### config.mk
export PLATFORM = ihp-sg13g2
export DESIGN_NAME = apb_master_bridge
export DESIGN_NICKNAME = d
export VERILOG_FILES = /design/src/rtl/apb_master_bridge.sv
export SDC_FILE = /design/constraint.sdc
export NUM_CORES = 1
export LEC_CHECK = 0
export BUFFER_PORTS_ARGS = -buffer_cell sg13g2_buf_2
export CORE_UTILIZATION = 42
export CTS_BUF_LIST = sg13g2_buf_4 sg13g2_buf_8
export DETAILED_ROUTE_END_ITERATION = 16
export HOLD_SLACK_MARGIN = 0.1
export PLACE_DENSITY = 0.79
export SYNTH_ARGS = -nofsm -noshare
export SYNTH_HDL_FRONTEND = slang
export SYNTH_SLANG_ARGS = --single-unit
### constraint.sdc
create_clock -name PCLK -period 3.01 [get_ports PCLK]
set_input_delay 0.1505 -clock PCLK [delete_from_list [all_inputs] [get_ports PCLK]]
set_output_delay 0.1505 -clock PCLK [all_outputs]
set_load 0.01 [all_outputs]
### src/rtl/apb_master_bridge.sv
// Purpose: bridges single valid/ready read/write commands onto one APB3 transfer to one of two slaves.
// Latency: accept at edge N -> SETUP N+1 -> ACCESS N+2.. ; zero-wait slave gives rsp_valid at N+3.
// Backpressure: cmd_ready only in IDLE (including the rsp_valid cycle); responses cannot be stalled.
module apb_master_bridge #(
  parameter int ADDR_W  = 32,
  parameter int DATA_W  = 32,
  parameter int SEL_BIT = 15,
  parameter int TIMEOUT = 16
) (
  input  logic              PCLK,
  input  logic              PRESET,
  input  logic              cmd_valid,
  output logic              cmd_ready,
  input  logic              cmd_write,
  input  logic [ADDR_W-1:0] cmd_addr,
  input  logic [DATA_W-1:0] cmd_wdata,
  output logic              rsp_valid,
  output logic [DATA_W-1:0] rsp_rdata,
  output logic              rsp_err,
  output logic              PSEL0,
  output logic              PSEL1,
  output logic              PENABLE,
  output logic              PWRITE,
  output logic [ADDR_W-1:0] PADDR,
  output logic [DATA_W-1:0] PWDATA,
  input  logic              PREADY0,
  input  logic              PREADY1,
  input  logic [DATA_W-1:0] PRDATA0,
  input  logic [DATA_W-1:0] PRDATA1,
  input  logic              PSLVERR0,
  input  logic              PSLVERR1
);

  // Wide enough to hold TIMEOUT itself: the abort edge loads the full count.
  localparam int CNT_W = $clog2(TIMEOUT + 1);

  typedef enum logic [1:0] {ST_IDLE, ST_SETUP, ST_ACCESS} state_t;

  state_t            state, state_nxt;
  logic [CNT_W-1:0]  tmo_cnt, tmo_cnt_nxt, tmo_inc;
  logic              psel0_nxt, psel1_nxt, penable_nxt, pwrite_nxt;
  logic [ADDR_W-1:0] paddr_nxt;
  logic [DATA_W-1:0] pwdata_nxt;
  logic              rsp_valid_nxt, rsp_err_nxt;
  logic [DATA_W-1:0] rsp_rdata_nxt;
  logic              accept;
  logic              sel;
  logic              sel_ready;
  logic              sel_slverr;
  logic [DATA_W-1:0] sel_rdata;

  assign cmd_ready = (state == ST_IDLE) & ~PRESET;
  assign accept    = cmd_valid & cmd_ready;

  // The latched address decides which slave's return signals matter; the other is ignored.
  assign sel        = PADDR[SEL_BIT];
  assign sel_ready  = sel ? PREADY1  : PREADY0;
  assign sel_slverr = sel ? PSLVERR1 : PSLVERR0;
  assign sel_rdata  = sel ? PRDATA1  : PRDATA0;
  assign tmo_inc    = tmo_cnt + CNT_W'(1);

  // Next-state and next-output decode; every registered output is computed here.
  always_comb begin
    state_nxt     = state;
    tmo_cnt_nxt   = tmo_cnt;
    psel0_nxt     = PSEL0;
    psel1_nxt     = PSEL1;
    penable_nxt   = PENABLE;
    pwrite_nxt    = PWRITE;
    paddr_nxt     = PADDR;
    pwdata_nxt    = PWDATA;
    rsp_valid_nxt = 1'b0;
    rsp_err_nxt   = rsp_err;
    rsp_rdata_nxt = rsp_rdata;
    case (state)
      ST_IDLE: begin
        if (accept) begin
          state_nxt   = ST_SETUP;
          tmo_cnt_nxt = '0;
          pwrite_nxt  = cmd_write;
          paddr_nxt   = cmd_addr;
          pwdata_nxt  = cmd_wdata;
          psel0_nxt   = ~cmd_addr[SEL_BIT];
          psel1_nxt   = cmd_addr[SEL_BIT];
        end
      end
      ST_SETUP: begin
        state_nxt   = ST_ACCESS;
        penable_nxt = 1'b1;
      end
      ST_ACCESS: begin
        if (sel_ready) begin
          // Normal completion; also wins over a timeout landing in the same cycle.
          state_nxt     = ST_IDLE;
          psel0_nxt     = 1'b0;
          psel1_nxt     = 1'b0;
          penable_nxt   = 1'b0;
          rsp_valid_nxt = 1'b1;
          rsp_err_nxt   = sel_slverr;
          rsp_rdata_nxt = (~PWRITE & ~sel_slverr) ? sel_rdata : '0;
        end else begin
          tmo_cnt_nxt = tmo_inc;
          if (tmo_inc == CNT_W'(TIMEOUT)) begin
            state_nxt     = ST_IDLE;
            psel0_nxt     = 1'b0;
            psel1_nxt     = 1'b0;
            penable_nxt   = 1'b0;
            rsp_valid_nxt = 1'b1;
            rsp_err_nxt   = 1'b1;
            rsp_rdata_nxt = '0;
          end
        end
      end
      default: state_nxt = ST_IDLE;
    endcase
  end

  // State and output registers; reset abandons any transfer without a response.
  always_ff @(posedge PCLK) begin
    if (PRESET) begin
      state     <= ST_IDLE;
      tmo_cnt   <= '0;
      PSEL0     <= 1'b0;
      PSEL1     <= 1'b0;
      PENABLE   <= 1'b0;
      PWRITE    <= 1'b0;
      PADDR     <= '0;
      PWDATA    <= '0;
      rsp_valid <= 1'b0;
      rsp_err   <= 1'b0;
      rsp_rdata <= '0;
    end else begin
      state     <= state_nxt;
      tmo_cnt   <= tmo_cnt_nxt;
      PSEL0     <= psel0_nxt;
      PSEL1     <= psel1_nxt;
      PENABLE   <= penable_nxt;
      PWRITE    <= pwrite_nxt;
      PADDR     <= paddr_nxt;
      PWDATA    <= pwdata_nxt;
      rsp_valid <= rsp_valid_nxt;
      rsp_err   <= rsp_err_nxt;
      rsp_rdata <= rsp_rdata_nxt;
    end
  end

endmodule

==> results of run 1 <==
-- placed cells by master, fill, tap and decap left out, drive strengths merged, types with 2 or more instances in the layout --
cell and n:
buf 322, nand2b 4, nand3 5, nor3 7
nand4 6, tiehi 109, dfrbpq 109, dlygate4sd3 64
nor2 2, a21oi 100, nor4 33, xnor2 2
mux2 33, or2 2, o21ai 6, nor2b 68
inv 10, nand2 131
-- worst paths after layout --
kind / startpoint / end / slack, ns / cells after the start
worst min-delay path: cmd_addr[15] / PADDR[15]$_SDFFE_PP0P_ / 0.17 / 3
worst min register to register: PWDATA[31]$_SDFFE_PP0P_ / PWDATA[31]$_SDFFE_PP0P_ / 0.30 / 2
worst max-delay path: state[1]$_SDFFE_PP0P_ / PWRITE$_SDFFE_PP0P_ / 1.38 / 9
worst max register to register: state[1]$_SDFFE_PP0P_ / PWRITE$_SDFFE_PP0P_ / 1.38 / 9
-- final cells by class --
cell class / instances / share of cell area, %
Clock buffer: 17 / 2.84
Clock inverter: 3 / 0.116
Inverter: 7 / 0.309
Multi-Input combinational cell: 402 / 27.1
Sequential cell: 109 / 37.9
Tie cell: 109 / 5.61
Timing Repair Buffer: 369 / 26.2
-- worst max-delay path, cell delays in order (launching register included) --
cell             delay, ns
sg13g2_dfrbpq_1       0.20
sg13g2_nor3_2         0.15
sg13g2_nand2_1        0.23
sg13g2_inv_4          0.05
sg13g2_buf_1          0.17
sg13g2_buf_1          0.20
sg13g2_buf_1          0.15
sg13g2_buf_1          0.19
sg13g2_nand2_1        0.09
sg13g2_a21oi_1        0.07
-- per-stage QoR --
step / hold WS, ns / utilization [%]
2_1_floorplan: 0.256 / -
3_3_place_gp: 0.286 / 54.4
3_5_place_dp: 0.291 / 54.4
4_1_cts: 0.158 / 60.7
5_1_grt: 0.174 / 60.7
6_report: 0.172 / 60.7
-- Yosys cell counts (all sizes together) --
master and number:
a21oi 100, a22oi 1, and2 1, and3 1
buf 48, dfrbpq 109, dlygate4sd1 2, dlygate4sd2 2
inv 7, mux2 33, nand2 131, nand2b 4
nand3 5, nand4 6, nor2 2, nor2b 68
nor3 7, nor4 33, o21ai 6, or2 2
tiehi 1, xnor2 2
-- power by group through the flow --
stage | logic [mW] | registers (mW) | clock network (mW)
2_1_floorplan | 0.151 | 2.06 | 0
3_3_place_gp | 0.264 | 2.05 | 0
3_5_place_dp | 0.267 | 2.06 | 0
4_1_cts | 0.319 | 2.04 | 0.768
5_1_grt | 0.357 | 2.04 | 0.815
6_report | 0.327 | 2.04 | 0.751
-- routing by layer --
| metal | global-route usage, % | routed length (um) |
|---|---|---|
| Metal2 | 23.0 | 13300 |
| Metal5 | 0 | 0 |
| Metal3 | 14.5 | 11100 |
| Metal4 | 0.0500 | 496 |
-- cells by family (layout without fill, tap and decap cells) --
| kind of cell | after synthesis | in the layout | share of synthesized area [%] |
|---|---|---|---|
| compound gates | 107 | 107 | 9.76 |
| xor+xnor | 2 | 2 | 0.291 |
| buf+inv | 59 | 396 | 8.03 |
| flops | 109 | 109 | 53.6 |
| mux | 33 | 33 | 6.12 |
| other cells | 1 | 109 | 0.0728 |
| simple gates | 260 | 260 | 22.1 |
-- flip-flops by register name, indices dropped and copies added (netlist names) --
signal,count
PWDATA,32
PSEL0,1
PSEL1,1
rsp_valid,1
state,2
tmo_cnt,5
rsp_err,1
PADDR,32
PENABLE,1
rsp_rdata,32
PWRITE,1
==> results.txt, run 1 <==
----------------------------------------------------
[Synth]
  Seq/Total Area, Yosys ... 53.6%
  Syn. warnings ... 1
  Number of instances in the synthesized netlist ... 571
  Average instance area after synthesis ... 17.4 um2
  Register bit total from synthesis ... 109
  Dominant cell type by area after synthesis ... sg13g2_dfrbpq_1
  Cell types with the largest area share after synthesis ... sg13g2_dfrbpq_1, sg13g2_nand2_1, sg13g2_a21oi_1
  Synthesized cell area ... 9960 um2
  Post-synthesis cell type count ... 31
  Portion of synthesized cell area occupied by the leading cell type ... 53.6%

[Critical path]
  Largest fanout of any net on the critical path ... 8
  Crit Path Class ... reg -> reg
  Category of the worst setup path launch point ... flip-flop
  Critical Path End Type ... flip-flop
  Data arrival at the endpoint of the critical path ... 1.74 ns
  Required time of the critical path ... between 3 and 4 ns

[Global route]
  GRT Util Overall ... 9.16%
  Global-route wire length before repair ... 37.2 mm
  Number of antenna violations at the first check in global routing ... 0
  Sum of overflow across all layers after global routing ... 0
  Maximum number of pins on one net before global-route repair ... 17
  Via count of the first global-routing pass ... 5358

[Clock tree]
  Post-cts repair resize count ... 0
  Clk pin slew, worst setup/hold paths ... about 0.03 ns
  Maximum level of the CTS H-tree ... 4
  Clock tree from TritonCTS ... built
  Number of buffers inserted by hold repair at cts ... 64
  Total clock buffers created by CTS ... 17
  CTS Sinks ... approximately 110
  Buffers inserted during post-CTS setup optimization ... 0
  Library cell used as clock root buffer ... sg13g2_buf_8
  Clock buffer depth ... 2
  Clock insertion delay at the later pin of the skew report ... 0.23 ns

[Timing]
  Number of failing setup endpoints in the final timing report ... 0
  Tightest Pin Transition ... between 0.3 and 0.4 ns
  Max-slew violation total from the final report ... 0
  Number of max-fanout violations in the final report ... 1
  Shortest clock period the worst path allows after layout ... 1.63 ns
  Ratio of final minimum period to clock period ... 54.2%
  Number of endpoints with negative hold slack in the final report ... 0
  FMAX ... 613 MHz
  Unrepaired setup endpoints after global routing ... no
  Least setup slack across all paths after layout ... 1.38 ns
  Worst clock skew ... 0.00275 ns
  Setup TNS ... 0 ns
  Worst max-slew margin expressed relative to the limit ... 87.0%

[Floorplan]
  Standard cell core area ... ~23000 um2
  Die outline height ... between 150 and 200 um
  Num rows ... 40
  Chip width ... 189 um
  Number of top-level design ports ... around 240
  Well-Tap Cells ... 0
  Die Footprint ... about 36000 um2
  Initial core utilization ... 42.9%

[Pwr]
  Pwr Total ... 3.11 mW
  Reported net switching power ... 0.513 mW
  Leakage power of the design ... 662 nW
  Worst supply voltage drop on vdd ... 2.33 mV
  Register share of total power ... about two thirds
  Clock Power Share ... 24.1%
  Net switching fraction of the power ... around 16%
  Power Internal ... 2.60 mW
  Share of power burned in combinational logic ... a little over a tenth
  Total power divided by cell area ... between 200 and 250 nW/um2

[Placement]
  Placed cell count ... 932
  Number of input and output port buffers inserted ... 238
  Placed Instance Area ... 12600 um2
  Post-DP HPWL ... 18.9 mm
  Global placer's final weighted congestion ... 0.566
  Pre-CTS WS ... between 1 and 1.5 ns

[Layout]
  Signed area change from the synthesized netlist to the final layout ... 41.5%
  Diodes inserted ... 0
  Register area ... 5340 um2
  Fill cell total of the finished layout ... 1214
  Cell Count, Final, Fillers Out ... 1016
  Layout cell share with drive strength beyond 1 ... 26.1%
  Layout Nets ... roughly 1200
  Area of combinational cells with multiple inputs ... 3820 um2
  Final design area excluding fillers ... 14100 um2

[Status]
  Result of the run ... finished, violations left
  Violated checks ... fanout limit

[Route]
  Total wirelength of the detailed-routed design ... approximately 25 mm
  Vias ... about 5200
  Final routed DRC violation total ... 0
  Iteration-0 DRC Markers ... 262
  Number of antenna-violating nets in the routed design ... 0
  Average via count per standard cell ... 5.13
  Count of TritonRoute iterations in the first routing pass ... 6
  Wirelength per Cell ... around 24 um

[Run]
  Number of maximum-capacitance violations ... 0

[Min path]
  Worst hold path class ... in -> reg

----------------------------------------------------
Power figures use the tool's default switching activity.
==> run 2, diff against run 1 <==
Settings changed: PLACE_DENSITY 0.79 to 0.82.
Clock period 3.01 ns to 1.41 ns, I/O delays scaled along.
==> run 2 against run 1 <==
The flow still finishes with violations (fanout limit). Non-clock buffer count grew 6. Global-route usage grew 0.34 points. Final area grew 1.3%. Flip-flop and latch count is the same. Combinational power grew 120%. Wire length grew 2.7%. Critical path type unchanged. Largest cell class unchanged. Largest power group unchanged. Highest routed layer is now Metal5.
==> results.txt, run 2 (synthesis results as in run 1) <==
----------------------------------------------------
[Status]
  Result of the run ... finished, violations left
  Violated checks ... fanout limit

[Pwr]
  Leakage power of the design ... 653 nW
  Pwr Total ... 6.68 mW
  Worst supply voltage drop on vdd ... 9.34 mV
  Total power divided by cell area ... between 400 and 500 nW/um2

[Floorplan]
  Die Footprint ... roughly 36000 um2
  Die outline height ... 189 um
  Initial core utilization ... 42.9%
  Chip width ... between 150 and 200 um
  Well-Tap Cells ... 0
  Num rows ... 40
  Standard cell core area ... 23200 um2
  Number of top-level design ports ... 239

[Timing]
  Number of endpoints with negative hold slack in the final report ... 0
  Number of failing setup endpoints in the final timing report ... 0
  Setup TNS ... 0 ns
  Post-Route Hold Slack ... 0.121 ns
  Tightest Pin Transition ... about 0.27 ns
  Unrepaired setup endpoints after global routing ... no
  Worst max-slew margin expressed relative to the limit ... 89.2%
  Worst clock skew ... approximately 0.0044 ns
  FMAX ... 775 MHz
  Max-slew violation total from the final report ... 0
  Number of max-fanout violations in the final report ... 1
  Shortest clock period the worst path allows after layout ... 1.29 ns
  Ratio of final minimum period to clock period ... between 90% and 100%

[Clock tree]
  CTS Sinks ... 109
  Clock buffer depth ... 2
  Buffers inserted during post-CTS setup optimization ... 0
  Clock insertion delay at the later pin of the skew report ... 0.23 ns
  Clk pin slew, worst setup/hold paths ... roughly 0.03 ns
  Maximum level of the CTS H-tree ... 4
  Library cell used as clock root buffer ... sg13g2_buf_8
  Total clock buffers created by CTS ... 17
  Clock tree from TritonCTS ... built

[Min path]
  Worst hold stages ... 3
  Worst hold path class ... in -> reg

[Layout]
  Final core utilization ... 61.5%
  Largest registers ranked by flip-flop count ... PADDR: 32 flops, PWDATA: 32 flops, rsp_rdata: 32 flops
  Layout Nets ... between 1000 and 1500
  Diodes inserted ... 0
  Signed area change from the synthesized netlist to the final layout ... 43.3%
  Layout cell share with drive strength beyond 1 ... a little over a quarter
  Final design area excluding fillers ... 14300 um2
  Most common cell after layout, fill and taps aside ... sg13g2_buf_2
  Commonest cells after routing, fill and taps aside ... sg13g2_buf_2, sg13g2_nand2_1, sg13g2_dfrbpq_1, sg13g2_tiehi, sg13g2_a21oi_1

[Critical path]
  Largest fanout of any net on the critical path ... 8
  Critical Path End Type ... flip-flop
  Path depth of the worst reg2reg path ... 5
  Crit Path Class ... reg -> reg
  Category of the worst setup path launch point ... flip-flop
  Slack of the worst reg-to-reg path ... 0.12 ns
  Required time of the critical path ... between 1.5 and 2 ns
  Data arrival at the endpoint of the critical path ... about 1.4 ns

[Placement]
  Placed Instance Area ... roughly 13000 um2
  Global placer's final weighted congestion ... 0.583
  Number of input and output port buffers inserted ... roughly 240
  Post-DP HPWL ... approximately 19 mm

[Route]
  Number of antenna-violating nets in the routed design ... 0
  Total wirelength of the detailed-routed design ... 25.5 mm
  Average via count per standard cell ... a little over 5
  Final routed DRC violation total ... 0
  Count of TritonRoute iterations in the first routing pass ... 4
  Vias ... between 5000 and 6000
  Iteration-0 DRC Markers ... around 240
  Wirelength per Cell ... 25.0 um

[Global route]
  Via count of the first global-routing pass ... around 5600
  Number of antenna violations at the first check in global routing ... 0
  GRT Util Overall ... 9.51%
  Global-route wire length before repair ... just under 40 mm
  Maximum number of pins on one net before global-route repair ... 17
  Sum of overflow across all layers after global routing ... 0

[Run]
  Number of maximum-capacitance violations ... 0

----------------------------------------------------
==> run 2: changes by cell type in the layout (fill, tap and decap cells not counted), sizes merged <==
cell	delta
buf	+6
==> run 2: timing repair <==
action                    CTS  global route
resized for setup           0             0
hold endpoints to repair   64             0
hold buffers               64             0
==> run 2: layout make-up <==
type / instances / area, um2
clock inverters: 3 / 16.3
flip-flops and latches: 109 / 5340
multi-input cells: 402 / 3820
clock buffers: 17 / 401
repair buffers: 375 / 3870
tie cells: 109 / 791
inverters: 7 / 43.5
fillers: 1210 / 8940
==> run 2: final timing paths <==
check	startpoint	to
max	PADDR[15]$_SDFFE_PP0P_	rsp_rdata[27]$_SDFFE_PP0P_
min	cmd_addr[15]	PADDR[15]$_SDFFE_PP0P_
max reg2reg	PADDR[15]$_SDFFE_PP0P_	rsp_rdata[27]$_SDFFE_PP0P_
min reg2reg	rsp_err$_SDFFE_PP0P_	rsp_err$_SDFFE_PP0P_
==> run 2: critical path, cell delays in order (launching register included) <==
cell	delay (ns)
sg13g2_dfrbpq_1	0.21
sg13g2_buf_1	0.19
sg13g2_a22oi_1	0.23
sg13g2_buf_1	0.19
sg13g2_nor4_1	0.20
sg13g2_mux2_2	0.16
==> run 2: power by group <==
part	switching [mW]	internal [mW]
clock network	0.721	0.886
registers	0.0375	4.31
logic	0.349	0.379
total	1.11	5.57
==> run 2: stage by stage <==
step / std cells / worst slack [ns]
after floorplan: 679 / 0.303
after global placement: 938 / 0.188
after detailed placement: 938 / 0.136
after CTS: 1022 / 0.124
after global routing: 1022 / 0.0197
final: 1022 / 0.120
==> run 2: routing by layer <==
metal   up-vias  wire length (um)  track usage (%)
Metal1     2799                 -                -
Metal4        2               928            0.512
Metal3      158             11200             14.9
Metal2     2350             13400             23.6
Metal5        -                 5                0
==> run 3, diff against run 2 <==
Settings changed: BUFFER_PORTS_ARGS -buffer_cell sg13g2_buf_2 to not set, DONT_BUFFER_PORTS set to 1, HOLD_SLACK_MARGIN 0.1 to not set, PLACE_DENSITY 0.82 to 0.7.
==> run 3 against run 2 <==
The run still ends with fanout limit unresolved. Sequential power about the same. Fmax decreased by 2.0%. Flip-flop and latch count unchanged. Cell count decreased by 23%. Register-to-register slack got worse by 0.03 ns. Sequential share of layout area increased by 7.0 points. Hold slack got worse by 0.12 ns. Setup slack got worse by 0.027 ns. Clock power about the same. Die area unchanged. Power decreased by 3.2%. Count of clock-buffer cells in the layout unchanged.
==> results.txt, run 3 (synthesis results as in run 1) <==
----------------------------------------------------
[Timing]
  Post-Route Hold Slack ... between 0.004 and 0.005 ns
  Shortest clock period the worst path allows after layout ... around 1.3 ns
  Max-slew violation total from the final report ... 0
  Unrepaired setup endpoints after global routing ... no
  Number of max-fanout violations in the final report ... 1
  Tightest Pin Transition ... 0.209 ns
  Least setup slack across all paths after layout ... 0.0932 ns
  Setup TNS ... 0 ns
  FMAX ... 759 MHz
  Ratio of final minimum period to clock period ... about 93%
  Number of endpoints with negative hold slack in the final report ... 0
  Worst max-slew margin expressed relative to the limit ... 91.7%
  Worst clock skew ... roughly 0.0039 ns
  Number of failing setup endpoints in the final timing report ... 0

[Clock tree]
  CTS Sinks ... roughly 110
  Clock buffer depth ... 2
  Clock insertion delay at the later pin of the skew report ... 0.23 ns
  Clock tree from TritonCTS ... built
  Total clock buffers created by CTS ... 17
  Clk pin slew, worst setup/hold paths ... approximately 0.030 ns
  Maximum level of the CTS H-tree ... 4
  Library cell used as clock root buffer ... sg13g2_buf_8

[Critical path]
  Maximum cell stage delay along the critical path ... between 0.2 and 0.25 ns
  Category of the worst setup path launch point ... flip-flop
  Data arrival at the endpoint of the critical path ... approximately 1.4 ns
  Crit path top cell by count ... sg13g2_buf_1
  Cell with the biggest individual delay on the critical path ... sg13g2_dfrbpq_1
  Largest fanout of any net on the critical path ... 8
  Crit path max-delay family ... buffers and inverters
  CP bufs+invs ... 4
  Crit Path Class ... reg -> reg
  Slack of the worst reg-to-reg path ... approximately 0.093 ns
  Startpoint of the worst register-to-register path ... PADDR[15]$_SDFFE_PP0P_
  Critical Path End Type ... flip-flop
  Critical path startpoint ... PADDR[15]$_SDFFE_PP0P_
  Required time of the critical path ... 1.53 ns
  Critical path, cell by cell ... buf_1 -> buf_1 -> buf_1 -> buf_2 -> a21oi_1 -> nor4_1 -> mux2_1

[Layout]
  Diodes inserted ... 0
  Largest registers ranked by flip-flop count ... PADDR: 32 flops, PWDATA: 32 flops, rsp_rdata: 32 flops
  Cell Count, Final, Fillers Out ... 782
  Layout Nets ... 917
  Final design area excluding fillers ... 12000 um2
  Most common cell after layout, fill and taps aside ... sg13g2_nand2_1
  Signed area change from the synthesized netlist to the final layout ... 20.8%
  Layout cell share with drive strength beyond 1 ... 5.12%
  Commonest cells after routing, fill and taps aside ... sg13g2_nand2_1, sg13g2_dfrbpq_1, sg13g2_tiehi
  Final core utilization ... between 50% and 60%

[Placement]
  Post-DP HPWL ... 17.1 mm
  Number of input and output port buffers inserted ... 0
  Pre-CTS WS ... 0.0785 ns
  Placed cell count ... about 680
  Placed Instance Area ... 10400 um2
  Global placer's final weighted congestion ... 0.594

[Route]
  Vias ... 4539
  Routed length on Metal3 ... roughly 11 mm
  Routed Metal2 length ... around 12 mm
  Wirelength per Cell ... 30.5 um
  Routed wl Metal4 ... ~730 um
  Final routed DRC violation total ... 0
  Average via count per standard cell ... 5.80
  Count of TritonRoute iterations in the first routing pass ... 4
  Number of antenna-violating nets in the routed design ... 0
  Total wirelength of the detailed-routed design ... 23.8 mm
  Iteration-0 DRC Markers ... 265
  Highest routed metal layer ... Metal4

[Global route]
  Sum of overflow across all layers after global routing ... 0
  Via count of the first global-routing pass ... 4687
  Global-route wire length before repair ... 35.6 mm
  Maximum number of pins on one net before global-route repair ... 71
  GRT Util Overall ... 8.85%
  Number of antenna violations at the first check in global routing ... 0

[Pwr]
  Worst supply voltage drop on vdd ... between 6 and 7 mV
  Clock Power Share ... around a quarter
  Share of power burned in combinational logic ... 7.4%
  Total power divided by cell area ... 538 nW/um2
  Power Internal ... 5.42 mW
  Net switching fraction of the power ... between 15 and 20%
  Reported net switching power ... around 1.0 mW
  Leakage power of the design ... 764 nW
  Register share of total power ... 67.7%
  Pwr Total ... 6.47 mW

[Floorplan]
  Number of top-level design ports ... 239
  Num rows ... 40
  Initial core utilization ... about 43%
  Die Footprint ... approximately 36000 um2
  Die outline height ... 189 um
  Standard cell core area ... between 20000 and 25000 um2
  Chip width ... 189 um
  Well-Tap Cells ... 0

[Status]
  Violated checks ... fanout limit
  Result of the run ... finished, violations left

[Run]
  Number of maximum-capacitance violations ... 0

[Min path]
  Hold Path Origin ... PRESET
  Worst hold path class ... in -> reg

----------------------------------------------------
run 3: routing by layer:
metal / vias up / track usage [%]
Metal1: 2317 / -
Metal2: 2113 / 21.6
Metal3: 109 / 14.5
Metal4: 0 / 0
Metal5: - / 0
run 3: what timing repair did:
| item | in CTS | in global routing |
|---|---|---|
| setup endpoints to repair | 0 | 2 |
| setup buffers | 0 | 0 |
| hold buffers | 67 | 0 |
| endpoints found under the hold margin | 71 | 0 |
| gates resized for setup | 0 | 1 |
run 3: final timing paths:
kind / endpoint / cells past startpoint
worst min register to register: PADDR[8]$_SDFFE_PP0P_ / 2
worst max-delay path: rsp_rdata[16]$_SDFFE_PP0P_ / 7
worst max register to register: rsp_rdata[16]$_SDFFE_PP0P_ / 7
worst min-delay path: rsp_rdata[1]$_SDFFE_PP0P_ / 2
run 3: area by class of cell:
type	instances	area, um2
Multi-Input combinational cell	402	3820
Clock inverter	3	16.3
Fill cell	1290	11200
Inverter	7	43.5
Clock buffer	17	401
Timing Repair Buffer	135	1630
Tie cell	109	791
Sequential cell	109	5340
run 3: power groups by stage:
stage	Clock (mW)	Combinational [mW]	Sequential [mW]
finish	1.61	0.480	4.38
global route	1.76	0.534	4.39
CTS	1.67	0.458	4.38
detailed placement	0	0.320	4.43
global placement	0	0.307	4.43
floorplan	0	0.323	4.40
